**src/rtl/ucode_pkg.sv**
```systemverilog
// Shared microcode definitions: widths, control-bit layout, fixed fetch words, sequencer FSM states.
// Latency: n/a (definitions only).
// Backpressure: n/a; imported by the sequencer, decoder and datapath so all agree on the bit layout.
package ucode_pkg;

    localparam int unsigned W_UI = 16;   // microinstruction width
    localparam int unsigned W_IR = 16;   // instruction register width
    localparam int unsigned W_T  = 3;    // T-state counter width

    localparam logic [W_T-1:0] T_LAST = 3'd7;   // last legal T-state

    // Microinstruction control-bit layout (bit index of each control line)
    localparam int unsigned BIT_RT   = 0;   // reset T: end of instruction
    localparam int unsigned BIT_JMP  = 1;   // jump: load PC from bus
    localparam int unsigned BIT_PO   = 2;   // PC out onto bus
    localparam int unsigned BIT_PINC = 3;   // PC increment (P+)
    localparam int unsigned BIT_AI   = 4;   // memory address register in
    localparam int unsigned BIT_MO   = 5;   // memory out onto bus
    localparam int unsigned BIT_MI   = 6;   // memory in from bus
    localparam int unsigned BIT_II   = 7;   // instruction register in
    localparam int unsigned BIT_IO   = 8;   // instruction operand out
    localparam int unsigned BIT_RAI  = 9;   // register A in
    localparam int unsigned BIT_RAO  = 10;  // register A out
    localparam int unsigned BIT_RBI  = 11;  // register B in
    localparam int unsigned BIT_ALU  = 12;  // ALU result out
    localparam int unsigned BIT_SUB  = 13;  // ALU subtract select
    localparam int unsigned BIT_OUT  = 14;  // output port in
    localparam int unsigned BIT_HLT  = 15;  // datapath halt

    // One-hot mask for a single control bit
    function automatic logic [W_UI-1:0] ui_bit(input int unsigned idx);
        return {{(W_UI-1){1'b0}}, 1'b1} << idx;
    endfunction

    // T0: PC onto bus, latch into address register
    localparam logic [W_UI-1:0] UI_FETCH0 = ui_bit(BIT_PO) | ui_bit(BIT_AI);
    // T1: memory onto bus, load IR, advance PC
    localparam logic [W_UI-1:0] UI_FETCH1 = ui_bit(BIT_MO) | ui_bit(BIT_II) | ui_bit(BIT_PINC);

    typedef enum logic {
        ST_RUN  = 1'b0,
        ST_HALT = 1'b1
    } seq_state_t;

endpackage

```
**src/rtl/micro_sequencer_if.sv**
```systemverilog
// Bundle between the sequencer and its decoder/datapath: bus capture, ROM word, stall/halt in; IR, T-state, live word, status out.
// Latency: n/a (wiring only).
// Backpressure: stall freezes the sequencer; halt_req is honoured at instruction boundaries.
interface micro_sequencer_if;

    logic [ucode_pkg::W_IR-1:0] bus_in;      // data bus, captured into IR on II
    logic [ucode_pkg::W_UI-1:0] rom_uinstr;  // decoder output for {instr[15:8], t_state}
    logic                       stall;       // memory not ready
    logic                       halt_req;    // level request to halt at next boundary
    logic [ucode_pkg::W_IR-1:0] instr;       // instruction register
    logic [ucode_pkg::W_T-1:0]  t_state;     // current T-state
    logic [ucode_pkg::W_UI-1:0] uinstr;      // microinstruction in effect this cycle
    logic                       instr_done;  // one-cycle retire pulse
    logic                       halted;      // in HALT
    logic                       t_overflow;  // sticky: a T7 word lacked RT

    // Sequencer side
    modport slave (
        input  bus_in, rom_uinstr, stall, halt_req,
        output instr, t_state, uinstr, instr_done, halted, t_overflow
    );

    // Decoder/datapath side
    modport master (
        output bus_in, rom_uinstr, stall, halt_req,
        input  instr, t_state, uinstr, instr_done, halted, t_overflow
    );

endinterface

```
**src/rtl/micro_sequencer.sv**
```systemverilog
// Control-path front end: instruction register, T-state counter and live microinstruction select (fetch words at T0/T1, ROM after).
// Latency: instr/t_state/halted/instr_done/t_overflow update one clock after the qualifying cycle; uinstr is combinational from t_state.
// Backpressure: stall=1 freezes all state; halt_req is sampled only on a retire cycle, resume needs halt_req=0 and stall=0.
//
// Ports: clk, reset (sync, active-high); sif (slave modport): bus_in, rom_uinstr, stall, halt_req in;
//        instr, t_state, uinstr, instr_done, halted, t_overflow out.
module micro_sequencer #(
    parameter logic [ucode_pkg::W_UI-1:0] UI_FETCH0 = ucode_pkg::UI_FETCH0,
    parameter logic [ucode_pkg::W_UI-1:0] UI_FETCH1 = ucode_pkg::UI_FETCH1
) (
    input  logic                    clk,
    input  logic                    reset,
    micro_sequencer_if.slave        sif
);

    import ucode_pkg::*;

    seq_state_t         state_q;
    logic [W_IR-1:0]    instr_q;
    logic [W_T-1:0]     t_state_q;
    logic               instr_done_q;
    logic               t_overflow_q;
    logic [W_UI-1:0]    uinstr_c;
    logic               rt_hit;
    logic               retire;

    // Live microinstruction. HALT forces a no-op so nothing downstream fires.
    always_comb begin
        uinstr_c = sif.rom_uinstr;
        if (state_q == ST_HALT) begin
            uinstr_c = '0;
        end else if (t_state_q == 3'd0) begin
            uinstr_c = UI_FETCH0;
        end else if (t_state_q == 3'd1) begin
            uinstr_c = UI_FETCH1;
        end
    end

    // RT is only honoured from T2 on, so the fetch words can never end an instruction.
    assign rt_hit = uinstr_c[BIT_RT] && (t_state_q >= 3'd2);
    // Running off the end of T7 retires anyway, flagged as an overflow.
    assign retire = rt_hit || (t_state_q == T_LAST);

    always_ff @(posedge clk) begin
        if (reset) begin
            state_q      <= ST_RUN;
            instr_q      <= '0;
            t_state_q    <= '0;
            instr_done_q <= 1'b0;
            t_overflow_q <= 1'b0;
        end else begin
            instr_done_q <= 1'b0;
            case (state_q)
                ST_RUN: begin
                    if (!sif.stall) begin
                        // II and RT in the same word both take effect.
                        if (uinstr_c[BIT_II]) begin
                            instr_q <= sif.bus_in;
                        end
                        if (retire) begin
                            t_state_q    <= '0;
                            instr_done_q <= 1'b1;
                            if (!rt_hit) begin
                                t_overflow_q <= 1'b1;
                            end
                            if (sif.halt_req) begin
                                state_q <= ST_HALT;
                            end
                        end else begin
                            t_state_q <= t_state_q + 3'd1;
                        end
                    end
                end
                ST_HALT: begin
                    t_state_q <= '0;
                    if (!sif.halt_req && !sif.stall) begin
                        state_q <= ST_RUN;
                    end
                end
                default: begin
                    state_q <= ST_RUN;
                end
            endcase
        end
    end

    assign sif.instr      = instr_q;
    assign sif.t_state    = t_state_q;
    assign sif.uinstr     = uinstr_c;
    assign sif.instr_done = instr_done_q;
    assign sif.halted     = (state_q == ST_HALT);
    assign sif.t_overflow = t_overflow_q;

endmodule
```
**src/flat_wrapper.sv**
```systemverilog
// flat-port wrapper written by rule: the top's interface ports become plain ports
module micro_sequencer_flat import ucode_pkg::*;
#(
    parameter logic [ucode_pkg::W_UI-1:0] UI_FETCH0 = ucode_pkg::UI_FETCH0,
    parameter logic [ucode_pkg::W_UI-1:0] UI_FETCH1 = ucode_pkg::UI_FETCH1
)
  (clk, reset, sif_bus_in, sif_rom_uinstr, sif_stall, sif_halt_req, sif_instr, sif_t_state, sif_uinstr, sif_instr_done, sif_halted, sif_t_overflow);
  micro_sequencer_if sif_i ();
  input  logic clk;
  input  logic reset;
  input wire logic [$bits(sif_i.bus_in)-1:0] sif_bus_in;
  input wire logic [$bits(sif_i.rom_uinstr)-1:0] sif_rom_uinstr;
  input wire logic [$bits(sif_i.stall)-1:0] sif_stall;
  input wire logic [$bits(sif_i.halt_req)-1:0] sif_halt_req;
  output wire logic [$bits(sif_i.instr)-1:0] sif_instr;
  output wire logic [$bits(sif_i.t_state)-1:0] sif_t_state;
  output wire logic [$bits(sif_i.uinstr)-1:0] sif_uinstr;
  output wire logic [$bits(sif_i.instr_done)-1:0] sif_instr_done;
  output wire logic [$bits(sif_i.halted)-1:0] sif_halted;
  output wire logic [$bits(sif_i.t_overflow)-1:0] sif_t_overflow;
  assign sif_i.bus_in = sif_bus_in;
  assign sif_i.rom_uinstr = sif_rom_uinstr;
  assign sif_i.stall = sif_stall;
  assign sif_i.halt_req = sif_halt_req;
  assign sif_instr = sif_i.instr;
  assign sif_t_state = sif_i.t_state;
  assign sif_uinstr = sif_i.uinstr;
  assign sif_instr_done = sif_i.instr_done;
  assign sif_halted = sif_i.halted;
  assign sif_t_overflow = sif_i.t_overflow;
  micro_sequencer #(.UI_FETCH0(UI_FETCH0), .UI_FETCH1(UI_FETCH1)) u_core (.clk(clk), .reset(reset), .sif(sif_i));
endmodule
```
**config.mk**
```make
export PLATFORM = asap7
export DESIGN_NAME = micro_sequencer_flat
export DESIGN_NICKNAME = d
export VERILOG_FILES = /design/src/rtl/ucode_pkg.sv /design/src/rtl/micro_sequencer_if.sv /design/src/rtl/micro_sequencer.sv /design/src/flat_wrapper.sv
export SDC_FILE = /design/constraint.sdc
export NUM_CORES = 1
export LEC_CHECK = 0
export BUFFER_PORTS_ARGS = -buffer_cell BUFx2_ASAP7_75t_R
export CORE_MARGIN = 3
export CORE_UTILIZATION = 30
export CORNER = TC
export DETAILED_ROUTE_END_ITERATION = 6
export GPL_TIMING_DRIVEN = 0
export PLACE_DENSITY_LB_ADDON = 0.25
export SKIP_CTS_REPAIR_TIMING = 1
export SLEW_MARGIN = 20
export SYNTH_ARGS = -nofsm -noshare
export SYNTH_HDL_FRONTEND = slang
export SYNTH_SLANG_ARGS = --single-unit
```
**constraint.sdc**
```tcl
# times in ps, capacitances in fF
create_clock -name clk -period 310 [get_ports clk]
set_input_delay 46.5 -clock clk [delete_from_list [all_inputs] [get_ports clk]]
set_output_delay 46.5 -clock clk [all_outputs]
set_load 0.5 [all_outputs]
```
**asap7_excerpts/config.mk**
```make
# Excerpt of asap7/config.mk
# The design's config.mk overrides what is set with ?=.
export DONT_USE_CELLS          = *x1p*_ASAP7* *xp*_ASAP7*
export DONT_USE_CELLS          += SDF* ICG*
export PLACE_DENSITY ?= 0.60
export MIN_ROUTING_LAYER       ?= M2
export MIN_CLK_ROUTING_LAYER   ?= M4
export MAX_ROUTING_LAYER       ?= M7
```
**asap7_excerpts/tech.lef**
```lef
# Excerpt of asap7/lef/asap7_tech_1x_201209.lef
LAYER M1
  TYPE ROUTING ;
  DIRECTION VERTICAL ;
  PITCH 0.036 ;
  WIDTH 0.018 ;
END M1
LAYER M2
  TYPE ROUTING ;
  DIRECTION HORIZONTAL ;
  WIDTH 0.018 ;
  PITCH 0.045 0.036 ;
END M2
LAYER M3
  TYPE ROUTING ;
  DIRECTION VERTICAL ;
  PITCH 0.036 ;
  WIDTH 0.018 ;
END M3
LAYER M4
  TYPE ROUTING ;
  DIRECTION HORIZONTAL ;
  PITCH 0.048 ;
  WIDTH 0.024 ;
END M4
LAYER M5
  TYPE ROUTING ;
  DIRECTION VERTICAL ;
  PITCH 0.048 ;
  WIDTH 0.024 ;
END M5
LAYER M6
  TYPE ROUTING ;
  DIRECTION HORIZONTAL ;
  PITCH 0.064 ;
  WIDTH 0.032 ;
END M6
LAYER M7
  TYPE ROUTING ;
  DIRECTION VERTICAL ;
  PITCH 0.064 ;
  WIDTH 0.032 ;
  TYPE ROUTING ;
  DIRECTION VERTICAL ;
END M7
# Excerpt of asap7/lef/asap7sc7p5t_28_R_1x_220121a.lef
SITE asap7sc7p5t
  CLASS CORE ;
  SIZE 0.054 BY 0.270 ;
END asap7sc7p5t
```
**asap7_excerpts/setRC.tcl**
```tcl
# Excerpt of asap7/setRC.tcl
# Resistance in kohm and capacitance in fF, per um of wire. Final timing uses extracted values instead.
set_layer_rc -layer M2 -resistance 4.62311E-02 -capacitance 1.84542E-01
set_layer_rc -layer M3 -resistance 3.63251E-02 -capacitance 1.53955E-01
set_layer_rc -layer M4 -resistance 2.03083E-02 -capacitance 1.89434E-01
set_layer_rc -layer M5 -resistance 1.93005E-02 -capacitance 1.71593E-01
set_layer_rc -layer M6 -resistance 1.18619E-02 -capacitance 1.76146E-01
set_layer_rc -layer M7 -resistance 1.25311E-02 -capacitance 1.47030E-01
set_wire_rc -signal -resistance 3.23151E-02 -capacitance 1.73323E-01
set_wire_rc -clock -resistance 5.13971E-02 -capacitance 1.44549E-01
```
**asap7_excerpts/cells.lib**
```liberty
/* Parts of the Liberty data used for synthesis and timing (excerpt, values as in the source).
   Cells: for some kinds of gate, the type with the most total area after synthesis (run 1). Some
   cells of the worst setup path after synthesis (run 1) are included. Delay tables are given for
   some arcs of that path, cut to the rows and columns near its slews and loads. Where several
   tables fit an arc's edges, the slowest sets its delay; tables that set no delay on this path are
   left out. Units and nominal conditions, the same in each file, are given once. Everything else is
   left out. */
/* asap7/lib/NLDM/asap7sc7p5t_AO_RVT_TT_nldm_211120.lib.gz */
library (asap7sc7p5t_AO_RVT_TT_nldm_211120) {
  delay_model : table_lookup;
  capacitive_load_unit (1,ff);
  leakage_power_unit : "1pW";
  time_unit : "1ps";
  voltage_unit : "1V";
  nom_temperature : 25;
  nom_voltage : 0.7;
  operating_conditions (PVT_0P7V_25C) {
    process : 1;
    temperature : 25;
    voltage : 0.7;
  }
  lu_table_template (delay_template_7x7_x1) {
    variable_1 : input_net_transition;
    variable_2 : total_output_net_capacitance;
  }
  cell (AO21x1_ASAP7_75t_R) {
    area : 0.08748;
    pin (Y) {
      direction : output;
      function : "(A1 * A2) + (B)";
      timing () {
        related_pin : "B";
        timing_sense : positive_unate;
        timing_type : combinational;
        when : "(!A1 * A2)";
        cell_fall (delay_template_7x7_x1) {
          index_1 ("20, 40");
          index_2 ("0.72, 1.44, 2.88");
          values ( \
            "24.6174, 27.6486, 32.9208", \
            "28.9417, 32.0751, 37.433" \
          );
        }
      }
    }
    pin (A1) {
      direction : input;
      capacitance : 0.556025;
    }
    pin (A2) {
      direction : input;
      capacitance : 0.57002;
    }
    pin (B) {
      direction : input;
      capacitance : 0.570737;
    }
  }
  cell (AOI211x1_ASAP7_75t_R) {
    area : 0.17496;
    leakage_power () {
      value : 89.8689;
    }
    pin (Y) {
      direction : output;
      function : "(!A1 * !B * !C) + (!A2 * !B * !C)";
    }
    pin (A1) {
      direction : input;
      capacitance : 0.821352;
    }
    pin (A2) {
      direction : input;
      capacitance : 0.905058;
    }
    pin (B) {
      direction : input;
      capacitance : 0.880672;
    }
    pin (C) {
      direction : input;
      capacitance : 0.96419;
    }
  }
}
/* asap7/lib/NLDM/asap7sc7p5t_INVBUF_RVT_TT_nldm_220122.lib.gz */
library (asap7sc7p5t_INVBUF_RVT_TT_nldm_211120) {
  lu_table_template (delay_template_7x7_x1) {
    variable_1 : input_net_transition;
    variable_2 : total_output_net_capacitance;
  }
  cell (BUFx2_ASAP7_75t_R) {
    area : 0.0729;
    pin (Y) {
      direction : output;
      function : "A";
      timing () {
        related_pin : "A";
        timing_sense : positive_unate;
        timing_type : combinational;
        cell_fall (delay_template_7x7_x1) {
          index_1 ("10, 20, 40");
          index_2 ("2.88, 5.76, 11.52");
          values ( \
            "23.2247, 28.4881, 38.1668", \
            "26.8191, 32.0155, 41.7962", \
            "33.4216, 38.7057, 48.4234" \
          );
        }
      }
    }
    pin (A) {
      direction : input;
      capacitance : 0.534279;
    }
  }
  cell (BUFx3_ASAP7_75t_R) {
    area : 0.08748;
    pin (Y) {
      direction : output;
      function : "A";
      timing () {
        related_pin : "A";
        timing_sense : positive_unate;
        timing_type : combinational;
        cell_fall (delay_template_7x7_x1) {
          index_1 ("20, 40, 80");
          index_2 ("2.88, 5.76");
          values ( \
            "24.2364, 27.9728", \
            "30.5576, 34.4179", \
            "39.3076, 43.3931" \
          );
        }
      }
    }
    pin (A) {
      direction : input;
      capacitance : 0.62959;
    }
  }
  cell (INVx1_ASAP7_75t_R) {
    area : 0.04374;
    leakage_power () {
      value : 51.1588;
    }
    pin (Y) {
      direction : output;
      function : "!A";
    }
    pin (A) {
      direction : input;
      capacitance : 0.619928;
    }
  }
}
/* asap7/lib/NLDM/asap7sc7p5t_OA_RVT_TT_nldm_211120.lib.gz */
library (asap7sc7p5t_OA_RVT_TT_nldm_211120) {
  cell (OA211x2_ASAP7_75t_R) {
    area : 0.11664;
    leakage_power () {
      value : 158.446;
    }
    pin (Y) {
      direction : output;
      function : "(A1 * B * C) + (A2 * B * C)";
    }
    pin (A1) {
      direction : input;
      capacitance : 0.488092;
    }
    pin (A2) {
      direction : input;
      capacitance : 0.516908;
    }
    pin (B) {
      direction : input;
      capacitance : 0.393812;
    }
    pin (C) {
      direction : input;
      capacitance : 0.404454;
    }
  }
}
/* asap7/lib/NLDM/asap7sc7p5t_SEQ_RVT_TT_nldm_220123.lib */
library (asap7sc7p5t_SEQ_RVT_TT_nldm_220123) {
  lu_table_template (delay_template_7x7) {
    variable_1 : input_net_transition;
    variable_2 : total_output_net_capacitance;
  }
  cell (DFFHQNx1_ASAP7_75t_R) {
    area : 0.2916;
    leakage_power () {
      value : 229.737;
    }
    pin (QN) {
      direction : output;
      function : "IQN";
      timing () {
        related_pin : "CLK";
        timing_sense : non_unate;
        timing_type : rising_edge;
        cell_fall (delay_template_7x7) {
          index_1 ("5, 10");
          index_2 ("1.44, 2.88, 5.76");
          values ( \
            "50.6291, 58.9449, 71.3712", \
            "52.3665, 60.6831, 73.1098" \
          );
        }
      }
    }
    pin (CLK) {
      direction : input;
      capacitance : 0.474736;
    }
    pin (D) {
      direction : input;
      capacitance : 0.558822;
    }
    ff (IQN,IQNN) {
      clocked_on : "CLK";
      next_state : "!D";
    }
  }
}
/* asap7/lib/NLDM/asap7sc7p5t_SIMPLE_RVT_TT_nldm_211120.lib.gz */
library (asap7sc7p5t_SIMPLE_RVT_TT_nldm_211120) {
  lu_table_template (delay_template_7x7_x1) {
    variable_1 : input_net_transition;
    variable_2 : total_output_net_capacitance;
  }
  cell (AND2x2_ASAP7_75t_R) {
    area : 0.08748;
    pin (Y) {
      direction : output;
      function : "(A * B)";
      timing () {
        related_pin : "B";
        timing_sense : positive_unate;
        timing_type : combinational;
        cell_fall (delay_template_7x7_x1) {
          index_1 ("5, 10");
          index_2 ("1.44, 2.88");
          values ( \
            "19.0076, 22.1021", \
            "20.6979, 23.8095" \
          );
        }
      }
    }
    pin (A) {
      direction : input;
      capacitance : 0.483326;
    }
    pin (B) {
      direction : input;
      capacitance : 0.526322;
    }
  }
  cell (AND3x1_ASAP7_75t_R) {
    area : 0.08748;
    leakage_power () {
      value : 100.76;
    }
    pin (Y) {
      direction : output;
      function : "(A * B * C)";
    }
    pin (A) {
      direction : input;
      capacitance : 0.589755;
    }
    pin (B) {
      direction : input;
      capacitance : 0.553015;
    }
    pin (C) {
      direction : input;
      capacitance : 0.55229;
    }
  }
  cell (NAND2x2_ASAP7_75t_R) {
    area : 0.1458;
    pin (Y) {
      direction : output;
      function : "(!A) + (!B)";
      timing () {
        related_pin : "A";
        timing_sense : negative_unate;
        timing_type : combinational;
        cell_rise (delay_template_7x7_x1) {
          index_1 ("20, 40, 80");
          index_2 ("1.44, 2.88, 5.76");
          values ( \
            "15.6461, 18.69, 24.5359", \
            "21.1904, 25.2834, 32.0861", \
            "28.903, 34.6813, 43.8463" \
          );
        }
      }
    }
    pin (A) {
      direction : input;
      capacitance : 1.92205;
    }
    pin (B) {
      direction : input;
      capacitance : 2.03952;
    }
  }
  cell (NOR2x1_ASAP7_75t_R) {
    area : 0.08748;
    pin (Y) {
      direction : output;
      function : "(!A * !B)";
      timing () {
        related_pin : "B";
        timing_sense : negative_unate;
        timing_type : combinational;
        cell_fall (delay_template_7x7_x1) {
          index_1 ("20, 40");
          index_2 ("1.44, 2.88");
          values ( \
            "14.8341, 19.867", \
            "19.5744, 26.2043" \
          );
        }
      }
    }
    pin (A) {
      direction : input;
      capacitance : 1.00136;
    }
    pin (B) {
      direction : input;
      capacitance : 1.01718;
    }
  }
}
```
### Use of the excerpt's cells after synthesis (run 1)

Instances and area
* DFFHQNx1: number 22, area of all instances 6.415 µm²
* AOI211x1: number 15, area of all instances 2.624 µm²
* OA211x2: number 18, area of all instances 2.100 µm²
* INVx1: number 39, area of all instances 1.706 µm²
* AND3x1: number 14, area of all instances 1.225 µm²
* BUFx2: number 10, area of all instances 0.729 µm²
* AO21x1: number 8, area of all instances 0.700 µm²
* AND2x2: number 6, area of all instances 0.525 µm²
* NOR2x1: number 3, area of all instances 0.262 µm²
* NAND2x2: number 1, area of all instances 0.146 µm²
* BUFx3: number 1, area of all instances 0.087 µm²
* types not in the excerpt (9): number 19, area of all instances 2.129 µm²
* all cells: number 156, area of all instances 18.648 µm²

### Worst setup path after synthesis (run 1), arc by arc

Ideal clock, no wire load.

* kind: register to output
* launch clock arrival: 0.0 ps

Arc by arc
* DFFHQNx1: timing arc CLK to QN, transitions rise to fall, input slew 0.0 ps, load capacitance 4.17 fF, arc delay 62.8 ps
* NAND2x2: timing arc A to Y, transitions fall to rise, input slew 43.1 ps, load capacitance 2.22 fF, arc delay 24.1 ps
* NOR2x1: timing arc B to Y, transitions rise to fall, input slew 24.7 ps, load capacitance 1.73 fF, arc delay 17.0 ps
* BUFx3: timing arc A to Y, transitions fall to fall, input slew 20.7 ps, load capacitance 4.93 fF, arc delay 27.1 ps
* BUFx2: timing arc A to Y, transitions fall to fall, input slew 15.8 ps, load capacitance 5.11 fF, arc delay 29.4 ps
* AO21x1: timing arc B to Y, transitions fall to fall, input slew 21.6 ps, load capacitance 0.53 fF, arc delay 24.1 ps
* AND2x2: timing arc B to Y, transitions fall to fall, input slew 8.8 ps, load capacitance 0.50 fF, arc delay 18.3 ps

* arrival: 202.7 ps
* data required time: 263.5 ps
* path slack: 60.8 ps

==> impl_metrics.tcl, run 1 <==
set metrics [dict create \
    instances_no_fill 290 \
    grt_pass1_vias 1570 \
    min_to "u_core.sif.instr[14]" \
    timing.rr.start "u_core.sif.t_state[1]" \
    clk_pin_slew_worst_paths_ps 40 \
    min_period_over_period 0.967 \
    synth_ff_type "DFFHQNx1" \
    dr.pass1.iters 4 \
    hold_path_depth 2 \
    grt_use_total 0.0358 \
    clock_latency_ps 49 \
    vdd_drop_max_uv 1910 \
    m4_length_um 89 \
    core_area_um2 59.2 \
    yosysWarnings 1 \
    ys_async_sr_fraction 0 \
    fin_setup_tns_ps 0 \
    nets 271 \
    cap_violations 0 \
    cts_tree "built" \
    wl_m2_um 199 \
    die-area_um2 193 \
    rsz0062_at_grt "yes" \
    portBuffers 72 \
    min_path_type "in2reg" \
    clock_tree.root_cell "BUFx2" \
    max_slew_margin 0.748 \
    rows 28 \
    p_leak_nw 24.2 \
    synthCells 156 \
    startpoint "u_core.sif.t_state[1]" \
    wire_per_inst_um 2.02 \
    avgSynthCellArea_um2 0.120 \
    whs_ps 16.2 \
    yosysTopAreaCellShare 0.344 \
    path_class "reg2out" \
    cts_buffers 3 \
    min_period_ps 300 \
    synth_top_area_cell "DFFHQNx1" \
    worst_slew_pin_slew_ps 80.5 \
    viasPerCell 5.58 \
    synthesis.area_um2 18.6 \
    die_y_um 13.9 \
    finClkSkew_ps 3.48 \
    ys_ff_latch 22 \
    grt_pass1_wl_um 865 \
    grt_overflow 0 \
    start_util 0.315 \
    fmax_ghz 3.34 \
    layout_common_cells "BUFx2, INVx1, DFFHQNx1" \
    reg2reg_slack_ps 48 \
    crit_fanout 11 \
    die_w_um 13.9 \
    antenna_left 0 \
    wirelength_um 586 \
    areaGrowthSynthToFinish_pct 39.9 \
    ioPinCount 74 \
    syn_nets 192 \
    drtIter0Drc 40 \
    r2r_cells 7 \
    placedCellCount 284 \
    antenna_cells 0 \
    gp_congestion 0.510 \
    htree_levels 1 \
    status "complete, no violations" \
    drv_slew 0 \
    clock-sinks 22 \
    drc_errors 0 \
    reg2reg_to "u_core.sif.instr[5]" \
    final_layout_size_suffix_gt1_frac 0.517 \
    hold_path.startpoint "reset" \
    vias 1619 \
    powerDensity_mw_per_mm2 7510 \
    m3_length_um 218 \
    crit_path_start_kind "register" \
    setup_viol 0 \
    critPathCaptureType "output port" \
    synth.area.top_cells "DFFHQNx1, AOI211x1, OA211x2, INVx1, AND3x1" \
    dp_hpwl_um 494 \
    ys_types 20 \
    seq_area_frac_synth 0.344 \
    finalHoldViolCount 0 \
    cp.arrival_ps 253 \
    clockBufferDepth 2 \
    layout_commonest_cell "BUFx2" \
    grt_max_degree 14 \
    cp.required_ps 264 \
]
worst max-delay path by stage:
stage / endpoint / cells past startpoint
6_report: sif_uinstr[5] / 7
5_1_grt: sif_uinstr[3] / 7
4_1_cts: sif_uinstr[3] / 7
3_5_place_dp: sif_uinstr[3] / 7
3_3_place_gp: sif_uinstr[3] / 7
2_1_floorplan: sif_uinstr[3] / 6
worst max-delay path, cell delays in order, from the launching register on:
cell	delay [ps]
DFFHQNx1	59
BUFx6f	25
NAND2x2	13
NOR2x1	19
BUFx6f	26
AO21x1	23
AND2x2	19
BUFx2	18
layout make-up:
type,instances,area (µm²)
fillers,352,33.1
clock buffers,3,0.219
inverters,39,1.71
repair buffers,76,5.60
well taps,56,1.63
multi-input cells,81,9.27
flip-flops and latches,22,6.42
clock inverters,1,0.0729
plain buffers,12,1.17
per-stage QoR:
| step | util | power (mW) | setup slack, ps | cell area (µm²) |
|---|---|---|---|---|
| after CTS | 0.436 | 0.197 | -34.9 | 25.8 |
| after global routing | 0.441 | 0.204 | -0.572 | 26.1 |
| after floorplan | - | 0.136 | 60.8 | 18.6 |
| after detailed placement | 0.431 | 0.161 | 27.2 | 25.5 |
| final | 0.441 | 0.196 | 10.4 | 26.1 |
| after global placement | 0.431 | 0.161 | 28.0 | 25.5 |
where the power goes:
part	total (mW)	leakage (nW)	switching [mW]	internal (mW)
clock	0.0387	0.281	0.0272	0.0114
sequential	0.0957	4.89	0.00343	0.0922
combinational	0.0615	19.0	0.0272	0.0343
total	0.196	24.2	0.0579	0.138
cells in the mapped netlist (all sizes together), types with 2 or more instances:
cell type	count
AND3	14
OA211	18
DFFHQN	22
AOI211	15
INV	39
AND4	3
NOR2	3
OA21	3
AND2	7
AO21	8
NAND2	5
AO32	2
BUF	14
state kept, by name, summed over array words and instances (netlist names):
register	flops
u_core.sif.t_state	3
u_core.sif.instr	16
u_core.sif.instr_done	1
u_core.sif.halted	1
u_core.sif.t_overflow	1
kinds of logic (layout without fill, tap and decap cells):
logic type,count (synthesis),in the layout,share of synthesized area
buffers and inverters,53,131,0.159
AOI/OAI and AO/OA,48,48,0.332
and+or+nand+nor,33,33,0.165
DFF,22,22,0.344
per-layer routing:
metal	GRT usage	part of all wire	vias up
M1	-	-	678
M2	0.0644	0.34	796
M3	0.0569	0.37	101
M4	0.0319	0.15	44
M5	0.0264	0.13	0
M6	0	0	0
M7	0	0	-
No activity file was read; power rests on OpenSTA's default activity.
==> run 2, diff against run 1 <==
==> constraint.sdc (replaced) <==
# times in ps, capacitances in fF
create_clock -name clk -period 270 [get_ports clk]
set_input_delay 40.5 -clock clk [delete_from_list [all_inputs] [get_ports clk]]
set_output_delay 40.5 -clock clk [all_outputs]
set_load 0.5 [all_outputs]
==> run 2 against run 1 <==
Net effect:
- the flow now finishes with violations (negative setup slack)
- wire length increased by 2.9%
- final cell count increased by 4.1%
- register-to-register slack lost 53 ps
- flip-flop and latch count stayed put
- first-iteration DRC count shrank 20%
- utilization is 2.1 points higher
- clock skew is 0.17 ps higher
- cell area is 4.9% higher
- sequential power increased by 15%
- critical path type unchanged
- largest power group unchanged
==> impl_metrics.tcl, run 2 (synthesis gave the netlist of run 1 again) <==
set metrics [dict create \
    antenna_left 0 \
    cp.required_ps 230 \
    path_buf_inv 4 \
    clock-sinks 22 \
    vdd_drop_max_uv 2170 \
    p_sw_frac 0.294 \
    violations "negative setup slack" \
    p_leak_nw 26.6 \
    m3_length_um 227 \
    die_y_um 13.9 \
    cts_buffers 3 \
    finClkSkew_ps 3.65 \
    slowest_delay_ps 60 \
    wl_m2_um 204 \
    crit_family "buffers and inverters" \
    nets 283 \
    grtUsagem4 0.0319 \
    vias 1704 \
    rsz0062_at_grt "yes" \
    setup_slack_ps -14.1 \
    clock_latency_ps 49 \
    seqPwrFrac 0.473 \
    min_path_type "in2reg" \
    htree_levels 1 \
    critPathSlowestCell "DFFHQNx1" \
    clockBufferDepth 2 \
    finalHoldViolCount 0 \
    start_util 0.315 \
    layout_common_cells "BUFx2, INVx1, DFFHQNx1" \
    cts_tree "built" \
    areaGrowthSynthToFinish_pct 46.7 \
    crit_top_cell "BUFx6f" \
    drv_slew 0 \
    fin_util 0.462 \
    top_usage_layer "M2" \
    seq_area_um2 6.42 \
    wirelength_um 603 \
    setup_viol 26 \
    grt_use_total 0.0358 \
    grt_use_m3 0.0569 \
    power.combinational.fraction 0.337 \
    portBuffers 72 \
    dp_hpwl_um 494 \
    status "complete, but fails checks" \
    grt_pass1_wl_um 865 \
    viasPerCell 5.64 \
    crit_path_cell_trace "BUFx6f, NAND2x2, BUFx6f, AND2x4, BUFx6f, OA21x2, BUFx3" \
    crit_fanout 5 \
    largest_reg_flops 16 \
    antenna_cells 0 \
    rows 28 \
    die_w_um 13.9 \
    core_area_um2 59.2 \
    clk_pin_slew_worst_paths_ps 40 \
    grt_pass1_vias 1570 \
    final_layout_size_suffix_gt1_frac 0.545 \
    cp.arrival_ps 244 \
    cap_violations 0 \
    p_switching_mw 0.0683 \
    min_period_ps 284 \
    wire_per_inst_um 2.00 \
    clockPowerShare 0.190 \
    multiInputGateArea_um2 9.33 \
    critPathCaptureType "output port" \
    m4_length_um 93 \
    die-area_um2 193 \
    drc_errors 0 \
    n_fill_cell 363 \
    path_class "reg2out" \
    m2_usage 0.0644 \
    grt_max_degree 14 \
    fmax_ghz 3.52 \
    worst_slew_pin_slew_ps 79.5 \
    min_period_over_period 1.05 \
    internal-power_mw 0.164 \
    clock_tree.root_cell "BUFx2" \
    layout_commonest_cell "BUFx2" \
    gp_congestion 0.510 \
    ioPinCount 74 \
    crit_path_start_kind "register" \
    drtIter0Drc 32 \
    powerDensity_mw_per_mm2 8500 \
    fin_setup_tns_ps -157 \
    dr.pass1.iters 4 \
    grt_overflow 0 \
    max_slew_margin 0.752 \
]
[run 2: cell count changes in the layout (fill, tap and decap cells not counted)]
cell    previous run  this run
BUFx2             83        80
BUFx3              4        16
BUFx4f             0         2
BUFx6f             4         5
NOR2x1             3         2
NOR2x2             0         1
[run 2: layer usage]
metal / share of wire / vias to the layer above
M2: 0.34 / 841
M4: 0.15 / 44
M6: 0 / 0
M5: 0.13 / 0
M3: 0.38 / 117
M7: 0 / -
M1: - / 702
[run 2: worst paths after layout]
kind | startpoint | endpoint | slack (ps) | cells after the start
min reg2reg | u_core.sif.t_overflow | u_core.sif.t_overflow | 52 | 1
max | u_core.sif.t_state[1] | sif_uinstr[7] | -14 | 7
min | reset | u_core.sif.instr[14] | 10 | 2
max reg2reg | u_core.sif.t_state[1] | u_core.sif.instr[9] | -5 | 9
[run 2: worst register-to-register path, stage delays in order, from the launching register on]
cell and delay [ps]:
DFFHQNx1 60, BUFx6f 21, NAND2x2 11, BUFx6f 22, AND2x4 21, BUFx3 18
BUFx3 17, OAI21x1 40, BUFx6f 37, AO21x1 20
[run 2: stage by stage]
step           cell area (µm²)  hold slack, ps  worst slack (ps)  power, mW  instances
2_1_floorplan             18.6            52.0              26.8      0.156        156
3_3_place_gp              25.5            53.6             -6.00      0.184        284
3_5_place_dp              25.5            54.0             -6.83      0.185        284
4_1_cts                   25.8            9.46             -68.9      0.226        288
5_1_grt                   27.4            9.66             -22.8      0.242        302
6_report                  27.4            10.3             -14.1      0.233        302
[run 2: area by class of cell]
class                      count  share of cell area
multi-input combinational     81               0.341
clock buffer                   3             0.00800
buffer                        13              0.0496
clock inverter                 1             0.00267
sequential                    22               0.235
timing repair buffer          87               0.242
inverter                      39              0.0624
tap                           56              0.0597
[run 2: power groups by stage]
| stage | sequential [mW] | combinational, mW | clock [mW] |
|---|---|---|---|
| after floorplan | 0.114 | 0.0418 | 0 |
| after global placement | 0.114 | 0.0700 | 0 |
| after detailed placement | 0.114 | 0.0701 | 0 |
| after CTS | 0.110 | 0.0704 | 0.0457 |
| after global routing | 0.110 | 0.0835 | 0.0482 |
| final | 0.110 | 0.0783 | 0.0443 |
